File: config.mk
export PLATFORM = asap7
export DESIGN_NAME = alu_nibble_seq
export DESIGN_NICKNAME = d
export VERILOG_FILES = /design/src/rtl/common.sv /design/src/rtl/alu_slice.sv /design/src/rtl/alu_nibble_seq.sv
export SDC_FILE = /design/constraint.sdc
export NUM_CORES = 1
export LEC_CHECK = 0
export BUFFER_PORTS_ARGS = -buffer_cell BUFx4_ASAP7_75t_R
export CAP_MARGIN = 20
export CORE_UTILIZATION = 60
export CORNER = TC
export DETAILED_ROUTE_END_ITERATION = 12
export PLACE_DENSITY = 0.84
export SYNTH_ARGS = -nofsm -noshare
export SYNTH_HDL_FRONTEND = slang
export SYNTH_HIERARCHICAL = 1
export SYNTH_MINIMUM_KEEP_SIZE = 0
export SYNTH_SLANG_ARGS = --single-unit
File: constraint.sdc
# times in ps, capacitances in fF
create_clock -name CLK -period 1610 [get_ports CLK]
set_input_delay 322 -clock CLK [delete_from_list [all_inputs] [get_ports CLK]]
set_output_delay 322 -clock CLK [all_outputs]
set_load 2 [all_outputs]
File: src/rtl/common.sv
// Shared definitions for the nibble-serial ALU: op codes,
// sequencer states and slice result bit positions.
package common;

  localparam logic [2:0] ALU_ADD  = 3'd0;
  localparam logic [2:0] ALU_SUB  = 3'd1;
  localparam logic [2:0] ALU_AND  = 3'd2;
  localparam logic [2:0] ALU_OR   = 3'd3;
  localparam logic [2:0] ALU_XOR  = 3'd4;
  localparam logic [2:0] ALU_NOT  = 3'd5;
  localparam logic [2:0] ALU_NOP0 = 3'd6;
  localparam logic [2:0] ALU_NOP1 = 3'd7;

  typedef enum logic [1:0] {
    IDLE = 2'd0,
    RUN  = 2'd1,
    FIN  = 2'd2
  } seq_state_e;

  localparam int SL_OUT_LSB = 0;
  localparam int SL_OUT_MSB = 3;
  localparam int SL_PROP    = 4;
  localparam int SL_GEN     = 5;
  localparam int SL_ZERO    = 6;
  localparam int SL_W       = 7;

  function automatic logic is_arith(input logic [2:0] op);
    return (op == ALU_ADD) || (op == ALU_SUB);
  endfunction

endpackage

File: src/rtl/alu_slice.sv
// 4-bit ALU slice: a, b, op, c_in in; res out packs
// result[3:0], group propagate, group generate and zero.
module alu_slice
  import common::*;
(
  input  logic [3:0]      a,
  input  logic [3:0]      b,
  input  logic [2:0]      op,
  input  logic            c_in,
  output logic [SL_W-1:0] res
);

  logic [3:0] b_eff;
  logic [4:0] sum0;
  logic [3:0] o;
  logic       p;
  logic       g;

  always_comb begin
    b_eff = (op == ALU_SUB) ? ~b : b;
    sum0  = {1'b0, a} + {1'b0, b_eff};
    o = 4'h0;
    p = 1'b0;
    g = 1'b0;
    unique case (1'b1)
      (op == ALU_ADD),
      (op == ALU_SUB): begin
        o = sum0[3:0] + {3'b000, c_in};
        // carry out = g | (p & c_in)
        g = sum0[4];
        p = (sum0[3:0] == 4'hF);
      end
      (op == ALU_AND): o = a & b;
      (op == ALU_OR):  o = a | b;
      (op == ALU_XOR): o = a ^ b;
      (op == ALU_NOT): o = ~a;
      (op == ALU_NOP0),
      (op == ALU_NOP1): o = 4'h0;
      default:          o = 4'h0;
    endcase
    res = '0;
    res[SL_OUT_MSB:SL_OUT_LSB] = o;
    res[SL_PROP] = p;
    res[SL_GEN]  = g;
    res[SL_ZERO] = (o == 4'h0);
  end

endmodule

File: src/rtl/alu_nibble_seq.sv
// Multi-cycle ALU: one alu_slice reused per nibble, LSB first.
// Ports: CLK, RST (sync, high), START/BUSY/DONE handshake,
// A, B, OP, C_IN operands; OUT, C_OUT, ZERO, V results.
// Macro ALU_NIBBLE_SEQ_OVERFLOW_EN enables the V flag.
module alu_nibble_seq
  import common::*;
#(
  parameter int WIDTH = 32
) (
  input  logic             CLK,
  input  logic             RST,
  input  logic             START,
  input  logic [WIDTH-1:0] A,
  input  logic [WIDTH-1:0] B,
  input  logic [2:0]       OP,
  input  logic             C_IN,
  output logic             BUSY,
  output logic             DONE,
  output logic [WIDTH-1:0] OUT,
  output logic             C_OUT,
  output logic             ZERO,
  output logic             V
);

  localparam int NIBBLES = WIDTH / 4;
  localparam int IDX_W   = $clog2(NIBBLES);

  if ((WIDTH % 4) != 0 || WIDTH < 8) begin : g_bad_width
    $error("alu_nibble_seq: bad WIDTH");
  end

  seq_state_e state_q;
  seq_state_e state_d;

  logic [WIDTH-1:0] a_q;
  logic [WIDTH-1:0] b_q;
  logic [WIDTH-1:0] out_q;
  logic [2:0]       op_q;
  logic             carry_q;
  logic             zacc_q;
  logic [IDX_W-1:0] idx_q;
  logic             c_out_q;
  logic             zero_q;

  logic [SL_W-1:0]  sl;
  logic [3:0]       sl_a;
  logic [3:0]       sl_b;
  logic             carry_n;
  logic             last;
  logic             accept;

  assign accept = START && (state_q != RUN);
  assign last = (state_q == RUN)
             && (idx_q == IDX_W'(NIBBLES - 1));

  assign sl_a = 4'(a_q >> {idx_q, 2'b00});
  assign sl_b = 4'(b_q >> {idx_q, 2'b00});

  alu_slice u_slice (
    .a    (sl_a),
    .b    (sl_b),
    .op   (op_q),
    .c_in (carry_q),
    .res  (sl)
  );

  assign carry_n = sl[SL_GEN] | (sl[SL_PROP] & carry_q);

  always_ff @(posedge CLK) begin
    if (RST) state_q <= IDLE;
    else     state_q <= state_d;
  end

  always_comb begin
    state_d = state_q;
    BUSY    = 1'b0;
    DONE    = 1'b0;
    unique case (state_q)
      IDLE: begin
        if (START) state_d = RUN;
      end
      RUN: begin
        BUSY = 1'b1;
        if (last) state_d = FIN;
      end
      FIN: begin
        DONE    = 1'b1;
        state_d = START ? RUN : IDLE;
      end
      default: state_d = IDLE;
    endcase
  end

  always_ff @(posedge CLK) begin
    if (RST) begin
      a_q     <= '0;
      b_q     <= '0;
      op_q    <= '0;
      out_q   <= '0;
      carry_q <= 1'b0;
      zacc_q  <= 1'b0;
      idx_q   <= '0;
      c_out_q <= 1'b0;
      zero_q  <= 1'b0;
    end else if (accept) begin
      a_q     <= A;
      b_q     <= B;
      op_q    <= OP;
      carry_q <= is_arith(OP) ? C_IN : 1'b0;
      zacc_q  <= 1'b1;
      idx_q   <= '0;
      out_q   <= '0;
    end else if (state_q == RUN) begin
      for (int i = 0; i < NIBBLES; i++) begin
        if (idx_q == IDX_W'(i))
          out_q[4*i +: 4] <= sl[SL_OUT_MSB:SL_OUT_LSB];
      end
      carry_q <= carry_n;
      zacc_q  <= zacc_q & sl[SL_ZERO];
      // index parks on the last nibble instead of wrapping
      if (!last) idx_q <= idx_q + 1'b1;
      if (last) begin
        c_out_q <= is_arith(op_q) & carry_n;
        zero_q  <= zacc_q & sl[SL_ZERO];
      end
    end
  end

`ifdef ALU_NIBBLE_SEQ_OVERFLOW_EN
  logic v_q;
  logic v_n;
  logic a_msb;
  logic b_msb;
  logic r_msb;

  assign a_msb = a_q[WIDTH-1];
  assign b_msb = b_q[WIDTH-1];
  // last slice result nibble holds the result MSB
  assign r_msb = sl[SL_OUT_MSB];

  always_comb begin
    v_n = 1'b0;
    unique case (1'b1)
      (op_q == ALU_ADD):
        v_n = (a_msb == b_msb) && (r_msb != a_msb);
      (op_q == ALU_SUB):
        v_n = (a_msb != b_msb) && (r_msb != a_msb);
      default: v_n = 1'b0;
    endcase
  end

  always_ff @(posedge CLK) begin
    if (RST)       v_q <= 1'b0;
    else if (last) v_q <= v_n;
  end

  assign V = v_q;
`else
  assign V = 1'b0;
`endif

  assign OUT   = out_q;
  assign C_OUT = c_out_q;
  assign ZERO  = zero_q;

endmodule

# After elaboration in Yosys (flattened, before gate mapping)
# Cells that the tools add are included.
# W data, S select, Z words.
word_totals:
  ff_bits: 108
  output_inout_bits: 37
  elab_cells: 90
classes:
  add_sub_neg: 3
  eq_ne: 19
  n_shift: 2
  mux: 15
  bitwise_logic: 11
  n_reduce_logical: 23
op_table:
  columns: ["op", "n"]
  rows:
  - ["$shr A32 B5 Y4", 2]
  - ["$pmux W4 S5", 1]
  - ["$reduce_and A2 Y1", 10]
  - ["$eq A3 B3 Y1 const B", 6]
  - ["$eq A3 B2 Y1 const B", 4]
  - ["$mux W1", 10]
  - ["$eq A3 B1 Y1 const B", 3]
  - ["$logic_not A3 Y1", 3]
  - ["$not A4 Y4", 2]
  - ["$pmux W2 S3", 1]
  - ["$add A4 B4 Y5", 1]
  - ["$add A4 B1 Y4", 1]
  - ["$and A4 B4 Y4", 1]
  - ["$eq A4 B4 Y1 const B", 1]
  - ["$logic_not A4 Y1", 1]
  - ["$mux W2", 2]
  - ["$mux W4", 1]
  - ["$ne A2 B2 Y1 const B", 2]
  - ["$or A4 B4 Y4", 1]
  - ["$reduce_or A2 Y1", 2]
  - ["$xor A4 B4 Y4", 1]
  - ["$add A3 B1 Y3 const B", 1]
  - ["$and A1 B1 Y1", 3]
  - ["$reduce_and A3 Y1", 1]
  - ["9 further kinds", 12]

# Logic depth before layout (Yosys ltp)
# Gate-level depths: netlist (run 1).
logic_depth:
  word_depth: 10
  mapped_depth: 20
  mapped_depth_nobuf: 18

# By module
# Netlist (run 1), hierarchy kept.
modules_own_cells:
  columns: ["module", "n_inst", "cells_each", "area_per_inst_um2", "seq_area_each_um2"]
  rows:
  - ["alu_nibble_seq", 1, 527, 70.407, 31.493]
  - ["alu_slice", 1, 105, 10.935, 0.000]

# Worst setup path before layout (run 1)
# No wires, ideal clock.
synth_timing:
  path_kind: "register to register"
  startpoint: "reg idx_q[1]"
  endpoint: "reg zero_q, in the netlist ZERO"
  t_arrival_ps: 590.4
  path_slack_ps: 998.6
  path_stages_with_launch: 21
  n_path_buf: 3
  period_less_slack_ps: 611.4
  path_cell_list: "DFFHQNx1 BUFx6f BUFx2 AND2x2 AO21x1 OA211x2 AOI21x1 BUFx12f INVx1 AO21x1 OA21x2 OA21x2 AO221x1 FAx1 AND3x1 OR4x2 AOI211x1 AND4x2 INVx1 OR3x1 AOI21x1"
synth_between:
  elab_chain_len: 8
  word_cells_on_any_way: 16
synth_lines:
  columns: ["element", "line_no", "source"]
  rows:
  - ["start, declared", "alu_nibble_seq.sv:41", "logic [IDX_W-1:0] idx_q;"]
  - ["start signal, assigned", "alu_nibble_seq.sv:121", "if (!last) idx_q <= idx_q + 1'b1;"]
  - ["$shr A32 B5 Y4 (*)", "alu_nibble_seq.sv:57", "assign sl_b = 4'(b_q >> {idx_q, 2'b00});"]
  - ["named net sl_b[2]", "alu_nibble_seq.sv:47", "logic [3:0] sl_b;"]
  - ["$not A4 Y4", "alu_slice.sv:20", "b_eff = (op == ALU_SUB) ? ~b : b;"]
  - ["$mux W4", "alu_slice.sv:20", null]
  - ["$add A4 B4 Y5", "alu_slice.sv:21", "sum0 = {1'b0, a} + {1'b0, b_eff};"]
  - ["$add A4 B1 Y4", "alu_slice.sv:28", "o = sum0[3:0] + {3'b000, c_in};"]
  - ["$pmux W4 S5 (*)", "alu_slice.sv:25", "unique case (1'b1)"]
  - ["$logic_not A4 Y1 (*)", "alu_slice.sv:45", "res[SL_ZERO] = (o == 4'h0);"]
  - ["named net sl[6]", "alu_nibble_seq.sv:45", "logic [SL_W-1:0] sl;"]
  - ["$and A1 B1 Y1 (*)", "alu_nibble_seq.sv:124", "zero_q <= zacc_q & sl[SL_ZERO];"]
  - ["end signal, assigned", "alu_nibble_seq.sv:124", null]
  - ["end, declared", "alu_nibble_seq.sv:43", "logic zero_q;"]
# Mark *: on every way through the listed nets, which the timed path passes. The rest lies on a longest branch.
# A chain may end at the register's enable or synchronous reset.

# Final worst setup path (run 1)
# Same ends and word-level chain as after synthesis.

==> results of run 1 <==
==> synth_stat cells, types with 3 or more instances <==
cell        n  area (sq um)
XNOR2x2     4        0.6415
AND3x1      9        0.7873
BUFx2      44         3.208
OR3x1      21         1.837
DFFHQNx1  108         31.49
INVx1      69         3.018
AND2x2     25         2.187
OR4x1       7        0.7144
AO211x2     4        0.9331
BUFx6f      5        0.7290
OA222x2     3        0.5249
AOI21x1    14         1.633
NAND2x1   117         10.24
OA211x2   117         13.65
OR5x1       4        0.4666
OAI21x1     5        0.5832
NOR2x1      3        0.2624
AO21x1     20         1.750
BUFx3       6        0.5249
OA21x2     14         1.429
==> cell families after synthesis <==
family	Yosys count	synth area share [%]
AND/OR/NAND/NOR	197	21.90
buffers and inverters	127	9.661
other	1	0.05377
flip-flops	108	38.72
XOR/XNOR	8	1.613
adder cells (fa/ha/maj)	2	0.5019
AO/OA/AOI/OAI	189	27.55
==> area by class of cell <==
type	instances	area [sq um]
multi-input cells	396	41.96
fillers	676	39.22
flip-flops and latches	108	31.49
repair buffers	109	11.08
inverters	71	3.135
well taps	84	2.449
clock buffers	14	1.852
clock inverters	2	0.4228
tie cells	1	0.04374
==> metrics by stage <==
stage | instances | power (mW) | util (%)
6_report | 785 | 0.1804 | 70.21
5_1_grt | 785 | 0.1855 | 70.21
4_1_cts | 785 | 0.1809 | 70.21
3_5_place_dp | 769 | 0.1349 | 68.48
3_3_place_gp | 769 | 0.1342 | 68.48
2_1_floorplan | 632 | 0.1274 | -
==> layer usage <==
layer	part of all wire, %	GRT usage (%)	up-vias
M7	0	0	-
M6	0	0	0
M5	4.2	4.113	0
M4	10	3.193	75
M3	48	20.94	395
M2	37	24.72	3054
M1	-	-	2294
==> state kept, by name (all words and copies together) (netlist names) <==
register	count
OUT	32
idx_q	3
zacc_q	1
carry_q	1
state_q	2
C_OUT	1
ZERO	1
op_q	3
a_q	32
b_q	32
==> worst max-delay path, stage by stage (launching register included) <==
cell and delay, ps:
DFFHQNx1 56, BUFx3 47, INVx1 101, NAND2x1 46, OA222x2 48, AOI21x1 34
INVx1 37, AO21x1 34, OA21x2 20, OA21x2 23, AO221x1 37, FAx1 64
AND3x1 28, OR4x2 43, AOI211x1 19, AND4x2 38, INVx1 11, OR3x1 31
AOI21x1 13
==> path summary, 6_finish.rpt <==
path | endpoint | slack (ps) | cells past startpoint
worst max-delay path | ZERO$_SDFFE_PP0P_ | 851 | 18
worst min-delay path | ZERO$_SDFFE_PP0P_ | 65 | 2
worst max register to register | ZERO$_SDFFE_PP0P_ | 851 | 18
worst min register to register | ZERO$_SDFFE_PP0P_ | 65 | 2
==> report_power, final <==
part	leakage (nW)	total, mW	internal (mW)	switching (mW)
sequential	24.2	0.0887	0.0846	0.00406
clock	2.71	0.0486	0.0225	0.0261
combinational	57.9	0.0431	0.0220	0.0210
total	84.8	0.180	0.129	0.0512
==> flow_summary_export.csv, run 1 <==
group,metric,value,unit
die,design.die.area,186.1,sq um
timing,maxSlewViolCount,0,
power,ir_drop,0.0007785,V
worst_setup_path,worstPathMaxFanout,39,
timing,holdWs,65.25,ps
power,cellPowerDensity,1952,nW/um^2
placement,dp_hpwl,1162,um
clocking,postCtsHoldBufs,0,
yosys,async_reset_ff_share,0,%
clocking,cts.clk_slew.worst_paths,32,ps
worst_setup_path,startpoint,"idx_q[1]$_SDFFE_PP0P_",
worst_setup_path,crit_arrival,812,ps
global_routing,first_global_vias,5495,
worst_setup_path,r2r_start,"idx_q[1]$_SDFFE_PP0P_",
global_routing,grt_max_degree,82,
placement,dp_slack,866.3,ps
drt,vias,5818,
timing,layout_setup_ws,851.5,ps
hold_path,hold_path_class,"flop to flop",
clocking,root_buffer,"BUFx4",
clocking,htreeDepth,3,
yosys,ys_warn_count,33,
timing,timing.fmax,1318,MHz
finish,layout-drive-gt1-share,43.79,%
yosys,syn-num-nets,705,
yosys,ys_types,45,
hold_path,worstHoldStart,"zacc_q$_SDFFE_PP0P_",
drt,drtIter0Drc,219,
finish,fin_area,92.44,sq um
timing,finalSetupViolCount,0,
clocking,clk_latency,68,ps
drt,routedWlPerCell,2.001,um
yosys,synth.cell_area,81.34,sq um
timing,finalClockSkew,5.361,ps
die,start_util,61.78,%
die,fp.dieW,13.64,um
placement,dpl-instance-area,90.16,sq um
clocking,post-cts-setup-buffers,0,
worst_setup_path,crit_path_start_kind,"flop",
drt,wl_m4,159,um
timing,fin_crit,758.5,ps
finish,area_growth,13.64,%
drt,wl,1571,um
timing,max_slew_margin,18.42,%
clocking,cts_buffers,9,
worst_setup_path,critPathCaptureType,"flop",
timing,tns,0,ps
yosys,ys.flop_type,"DFFHQNx1",
drt,ant_nets,0,
drt,drcViolationCount,0,
timing,finalHoldViolations,0,
global_routing,grt_overflow,0,
run,drv_cap,0,
clocking,cts_tree,"done",
drt,wl_m2,586,um
clocking,cts_resized,0,
clocking,cts_max_path_buffers,2,
clocking,cts_sinks,108,
worst_setup_path,cp_data_required_time,1664,ps
yosys,avgSynthCellArea,0.1287,sq um
timing,rsz0062_at_grt,"no",
die,ioPinCount,108,
outcome,outcome,"completed",
placement,io_buffers,106,
die,core_area,131.7,sq um
die,rows,42,
finish,fin_nets,769,
yosys,synth.ff_latch_count,108,
drt,route.m3.wl,759,um
global_routing,grt_pass1_wl,2598,um
timing,fin_crit_sh,47.11,%
placement,gp_congestion,0.5750,
finish,final_cell_mix,"NAND2x1 (117), OA211x2 (117), BUFx4 (115)",
finish,diodes,0,
yosys,ys_seq_area_share,38.72,%
drt,firstDrtPassIters,4,
yosys,synthCells,632,
die,die_h,13.64,um
global_routing,grt_use_total,10.82,%
drt,viasPerCell,7.411,
power,leakagePower,84.78,nW
timing,worst_pin_slew,261.0,ps
worst_setup_path,path_class,"flop to flop",
No activity file was read; power rests on OpenSTA's default activity.
==> run 2, diff against run 1 <==
--- a/config.mk
+++ b/config.mk
@@ -7,10 +7,10 @@
 export LEC_CHECK = 0
 export BUFFER_PORTS_ARGS = -buffer_cell BUFx4_ASAP7_75t_R
 export CAP_MARGIN = 20
-export CORE_UTILIZATION = 60
+export CORE_UTILIZATION = 52
 export CORNER = TC
 export DETAILED_ROUTE_END_ITERATION = 12
-export PLACE_DENSITY = 0.84
+export PLACE_DENSITY = 0.78
 export SYNTH_ARGS = -nofsm -noshare
 export SYNTH_HDL_FRONTEND = slang
 export SYNTH_HIERARCHICAL = 1
==> constraint.sdc (replaced) <==
# times in ps, capacitances in fF
create_clock -name CLK -period 690 [get_ports CLK]
set_input_delay 138 -clock CLK [delete_from_list [all_inputs] [get_ports CLK]]
set_output_delay 138 -clock CLK [all_outputs]
set_load 2 [all_outputs]
==> flow_summary_export.csv, run 2 (synthesis gave the netlist of run 1 again) <==
group,metric,value,unit
finish,area_growth,13.98,%
worst_setup_path,crit_family,"compound AO/OA/AOI/OAI gates",
global_routing,use_m3,18.56,%
drt,firstDrtPassIters,4,
finish,diodes,0,
global_routing,gr-usage-m2,21.81,%
placement,gp_congestion,0.5315,
timing,maxSlewViolCount,0,
finish,final_core_util,59.84,%
clocking,cts_max_path_buffers,2,
finish,layout-drive-gt1-share,44.11,%
die,ioPinCount,108,
clocking,htreeDepth,3,
drt,route.m3.wl,781,um
outcome,outcome,"completed",
timing,fin_crit_sh,96.01,%
global_routing,grt_overflow,0,
global_routing,grt_use_total,9.461,%
worst_setup_path,critPathSlowestCell,"FAx1",
clocking,root_buffer,"BUFx4",
drt,viasPerCell,7.188,
drt,wl_m2,645,um
die,design.die.area,210.5,sq um
worst_setup_path,critPathCaptureType,"flop",
drt,vias,5729,
timing,holdWs,64.69,ps
die,core_area,154.9,sq um
power,cellPowerDensity,4400,nW/um^2
timing,worst_pin_slew,174.3,ps
drt,drcViolationCount,0,
finish,final_cells,797,
drt,ant_nets,0,
global_routing,grt_pass1_wl,2610,um
die,die_h,14.51,um
timing,tns,0,ps
timing,timing.fmax,1509,MHz
power,leakagePower,84.94,nW
finish,fillerInstances,822,
timing,finalClockSkew,6.039,ps
worst_setup_path,worstPathMaxFanout,38,
clocking,cts_buffers,9,
die,rows,46,
hold_path,hold_path_class,"flop to flop",
worst_setup_path,crit_chain,"BUFx3 > AND2x2 > AO211x2 > OA211x2 > AOI21x1 > INVx1 > AO21x1 > OA21x2 > OA21x2 > AO221x1 > FAx1 > AND3x1 > OR4x2 > AOI211x1 > AND4x2 > INVx1 > OR3x1 > AOI21x1",
global_routing,m4_usage,2.886,%
clocking,cts.clk_slew.worst_paths,32,ps
worst_setup_path,crit_buf_inv,3,
drt,wl,1616,um
worst_setup_path,crit_path_start_kind,"flop",
run,drv_cap,0,
worst_setup_path,cp_data_required_time,744,ps
drt,wl_m4,133,um
clocking,cts_tree,"done",
timing,rsz0062_at_grt,"no",
clocking,postCtsHoldBufs,0,
clocking,cts_resized,0,
worst_setup_path,path_class,"flop to flop",
clocking,clk_latency,69,ps
clocking,post-cts-setup-buffers,0,
die,fp.dieW,14.51,um
global_routing,grt_max_degree,80,
finish,fin_nets,773,
timing,max_slew_margin,45.54,%
placement,place_inst,781,
placement,io_buffers,106,
timing,finalSetupViolCount,0,
timing,finalHoldViolations,0,
drt,drtIter0Drc,211,
die,start_util,52.50,%
clocking,cts_sinks,108,
finish,final_cell_mix,"NAND2x1 (117), OA211x2 (117), BUFx4 (115)",
timing,fin_crit,662.5,ps
worst_setup_path,max_stage_delay,68,ps
worst_setup_path,crit_arrival,717,ps
drt,routedWlPerCell,2.028,um
placement,dp_hpwl,1199,um
power,ir_drop,0.001485,V
global_routing,top_usage_layer,"M2",
global_routing,first_global_vias,5458,
-- run 2: worst reg2reg max path: stages (launching register included) --
cell and delay (ps):
DFFHQNx1 58, BUFx3 50, AND2x2 46, AO211x2 23
OA211x2 36, AOI21x1 35, INVx1 35, AO21x1 34
OA21x2 20, OA21x2 23, AO221x1 36, FAx1 68
AND3x1 30, OR4x2 44, AOI211x1 20, AND4x2 37
INVx1 11, OR3x1 31, AOI21x1 13
-- run 2: metrics by stage --
step / area (sq um) / setup WS [ps] / power [mW]
detailed placement: 90.80 / 41.00 / 0.3144
CTS: 92.71 / 37.36 / 0.4082
finish: 92.71 / 27.50 / 0.4080
global placement: 90.80 / 58.15 / 0.3129
global route: 92.71 / 10.40 / 0.4188
floorplan: 81.34 / 78.63 / 0.2972
-- run 2: area by class of cell --
class	count	area [sq um]	share of cell area [%]
clock buffers	11	1.196	1.290
clock inverters	5	0.7144	0.7706
inverters	71	3.135	3.381
multi-input cells	396	41.96	45.26
flip-flops and latches	108	31.49	33.97
well taps	92	2.683	2.894
tie cells	1	0.04374	0.04718
repair buffers	113	11.49	12.39
-- run 2: path summary, 6_finish.rpt --
kind	from	slack [ps]	endpoint	depth (start not counted)
worst max-delay path	idx_q[1]$_SDFFE_PP0P_	28	ZERO$_SDFFE_PP0P_	18
worst min-delay path	zacc_q$_SDFFE_PP0P_	65	ZERO$_SDFFE_PP0P_	2
worst max register to register	idx_q[1]$_SDFFE_PP0P_	28	ZERO$_SDFFE_PP0P_	18
worst min register to register	zacc_q$_SDFFE_PP0P_	65	ZERO$_SDFFE_PP0P_	2
-- run 2: routing by layer --
metal	share of wire (%)	up-vias
M1	-	2301
M2	40	3036
M3	48	330
M4	8.2	62
M5	3.5	0
M6	0	0
M7	0	-
-- run 2: power by group --
part           total, mW  internal [mW]  leakage [nW]  switching, mW
clock              0.100         0.0358          2.08         0.0647
sequential         0.206          0.197          24.2        0.00886
combinational      0.101         0.0510          58.7         0.0501
total              0.408          0.284          84.9          0.124
==> run 3, diff against run 2 <==
--- a/config.mk
+++ b/config.mk
@@ -7,10 +7,10 @@
 export LEC_CHECK = 0
 export BUFFER_PORTS_ARGS = -buffer_cell BUFx4_ASAP7_75t_R
 export CAP_MARGIN = 20
-export CORE_UTILIZATION = 52
+export CORE_UTILIZATION = 47
 export CORNER = TC
 export DETAILED_ROUTE_END_ITERATION = 12
-export PLACE_DENSITY = 0.78
+export PLACE_DENSITY = 0.72
 export SYNTH_ARGS = -nofsm -noshare
 export SYNTH_HDL_FRONTEND = slang
 export SYNTH_HIERARCHICAL = 1
==> constraint.sdc (replaced) <==
# times in ps, capacitances in fF
create_clock -name CLK -period 690 [get_ports CLK]
set_input_delay 34.5 -clock CLK [delete_from_list [all_inputs] [get_ports CLK]]
set_output_delay 34.5 -clock CLK [all_outputs]
set_load 2 [all_outputs]
==> flow_summary_export.csv, run 3 (synthesis gave the netlist of run 1 again) <==
group,metric,value,unit
placement,gp_congestion,0.5433,
hold_path,hold_path_class,"input pin to flop",
finish,diodes,0,
timing,layout_setup_ws,48.24,ps
global_routing,grt_pass1_wl,2669,um
clocking,htreeDepth,3,
power,switching_power,0.1216,mW
timing,maxSlewViolCount,0,
finish,final_core_util,57.40,%
die,fp.dieW,15.16,um
timing,fin_crit_sh,93.01,%
drt,drtIter0Drc,204,
drt,wl_m4,132,um
clocking,clk_latency,67,ps
worst_setup_path,cp_data_required_time,744,ps
power,p_sw_share,29.54,%
die,core_area,170.1,sq um
global_routing,grt_use_total,8.921,%
timing,tns,0,ps
timing,rsz0062_at_grt,"no",
global_routing,grt_overflow,0,
run,drv_cap,0,
clocking,cts_buffers,9,
power,cellPowerDensity,4218,nW/um^2
timing,fin_crit,641.8,ps
timing,finalHoldViolations,0,
hold_path,hold_path_end,"carry_q$_SDFFE_PP0P_",
worst_setup_path,critPathCaptureType,"flop",
timing,max_slew_margin,24.42,%
worst_setup_path,crit_family,"compound AO/OA/AOI/OAI gates",
drt,vias,6075,
drt,routedWlPerCell,1.960,um
power,intPower,0.2901,mW
die,die_h,15.16,um
clocking,cts_max_path_buffers,2,
worst_setup_path,r2r_start,"idx_q[1]$_SDFFE_PP0P_",
worst_setup_path,rr_worst_depth,18,
placement,place_inst,784,
power,p_clk_share,23.5,%
worst_setup_path,crit_chain,"BUFx6f > AND2x2 > AO211x2 > OA211x2 > AOI21x1 > INVx1 > AO21x1 > OA21x2 > OA21x2 > AO221x1 > FAx1 > AND3x1 > OR4x2 > AOI211x1 > AND4x2 > INVx1 > OR3x1 > AOI21x1",
power,leakagePower,89.86,nW
worst_setup_path,worstPathMaxFanout,38,
drt,drcViolationCount,0,
timing,finalClockSkew,4.565,ps
worst_setup_path,crit_buf_inv,3,
outcome,outcome,"completed",
timing,timing.fmax,1558,MHz
worst_setup_path,startpoint,"idx_q[1]$_SDFFE_PP0P_",
die,design.die.area,229.7,sq um
drt,wl,1701,um
worst_setup_path,crit_arrival,696,ps
drt,viasPerCell,6.999,
clocking,root_buffer,"BUFx4",
clocking,post-cts-setup-buffers,0,
drt,route.m3.wl,849,um
global_routing,first_global_vias,5522,
placement,dp_hpwl,1233,um
power,p_seq_share,50.2,%
die,rows,48,
clocking,cts.clk_slew.worst_paths,31,ps
worst_setup_path,max_stage_delay,67,ps
global_routing,grt_max_degree,85,
finish,final_cells,868,
worst_setup_path,path_class,"flop to flop",
finish,final_cell_mix,"NAND2x1 (117), OA211x2 (117), BUFx4 (115)",
clocking,cts_tree,"done",
power,ir_drop,0.001255,V
worst_setup_path,critPathSlowestCell,"FAx1",
timing,finalSetupViolCount,0,
clocking,cts_sinks,108,
finish,layout-drive-gt1-share,49.09,%
finish,fillerInstances,853,
worst_setup_path,crit_path_start_kind,"flop",
power,pwr-share-comb,26.4,%
timing,worst_pin_slew,241.9,ps
hold_path,holdPathStages,3,
drt,firstDrtPassIters,4,
drt,ant_nets,0,
finish,fin_nets,842,
die,start_util,47.83,%
drt,wl_m2,661,um
placement,io_buffers,106,
worst_setup_path,r2r_slack,48,ps
placement,dp_slack,54.57,ps
finish,area_growth,20.00,%
die,ioPinCount,108,
worst_setup_path,reg2reg_to,"ZERO$_SDFFE_PP0P_",
hold_path,worstHoldStart,"START",
-- run 3: power groups by stage --
| stage | Clock, mW | Sequential (mW) | Combinational, mW |
|---|---|---|---|
| after floorplan | 0 | 0.212 | 0.0850 |
| after global placement | 0 | 0.215 | 0.0995 |
| after detailed placement | 0 | 0.214 | 0.101 |
| after CTS | 0.0975 | 0.207 | 0.103 |
| after global routing | 0.102 | 0.207 | 0.114 |
| final | 0.0967 | 0.207 | 0.109 |
-- run 3: per-layer routing --
metal  track usage [%]  share of wire (%)  vias to the layer above
M7                   0                  0                        -
M6                   0                  0                        0
M5               3.070                3.4                        2
M4               2.967                7.8                       60
M3               17.78                 50                      320
M2               19.72                 39                     3256
M1                   -                  -                     2437
-- run 3: worst max path at each step --
stage | end | slack, ps | cells after the start
floorplan | ZERO$_SDFFE_PP0P_ | 79 | 20
global placement | ZERO$_SDFFE_PP0P_ | 77 | 18
detailed placement | ZERO$_SDFFE_PP0P_ | 55 | 18
CTS | ZERO$_SDFFE_PP0P_ | 53 | 18
global route | ZERO$_SDFFE_PP0P_ | 24 | 18
finish | ZERO$_SDFFE_PP0P_ | 48 | 18
-- run 3: metrics by stage --
step                total power, mW  cell area (sq um)  hold WS (ps)
floorplan                    0.2972              81.34         53.90
CTS                          0.4067              93.31       0.04843
finish                       0.4118              97.61         12.35
detailed placement           0.3156              90.96         59.66
global route                 0.4236              97.61         9.257
global placement             0.3140              90.96         59.67
-- run 3: what timing repair did --
item | CTS | global route
gates resized for setup | 0 | 0
endpoints found under the hold margin | 12 | 59
hold buffers | 11 | 59
-- run 3: tightest hold or removal path, delay by kind of cell --
| kind | cells | cell delay, ps |
|---|---|---|
| AOI/OAI and AO/OA | 2 | 38 |
| buffers and inverters | 1 | 22 |
-- run 3: layout make-up --
type | count | area (sq um) | area share, %
flip-flops and latches | 108 | 31.49 | 32.26
clock inverters | 2 | 0.2333 | 0.2390
well taps | 96 | 2.799 | 2.868
repair buffers | 182 | 16.62 | 17.03
tie cells | 1 | 0.04374 | 0.04481
clock buffers | 12 | 1.312 | 1.344
multi-input cells | 396 | 41.96 | 42.99
inverters | 71 | 3.149 | 3.226
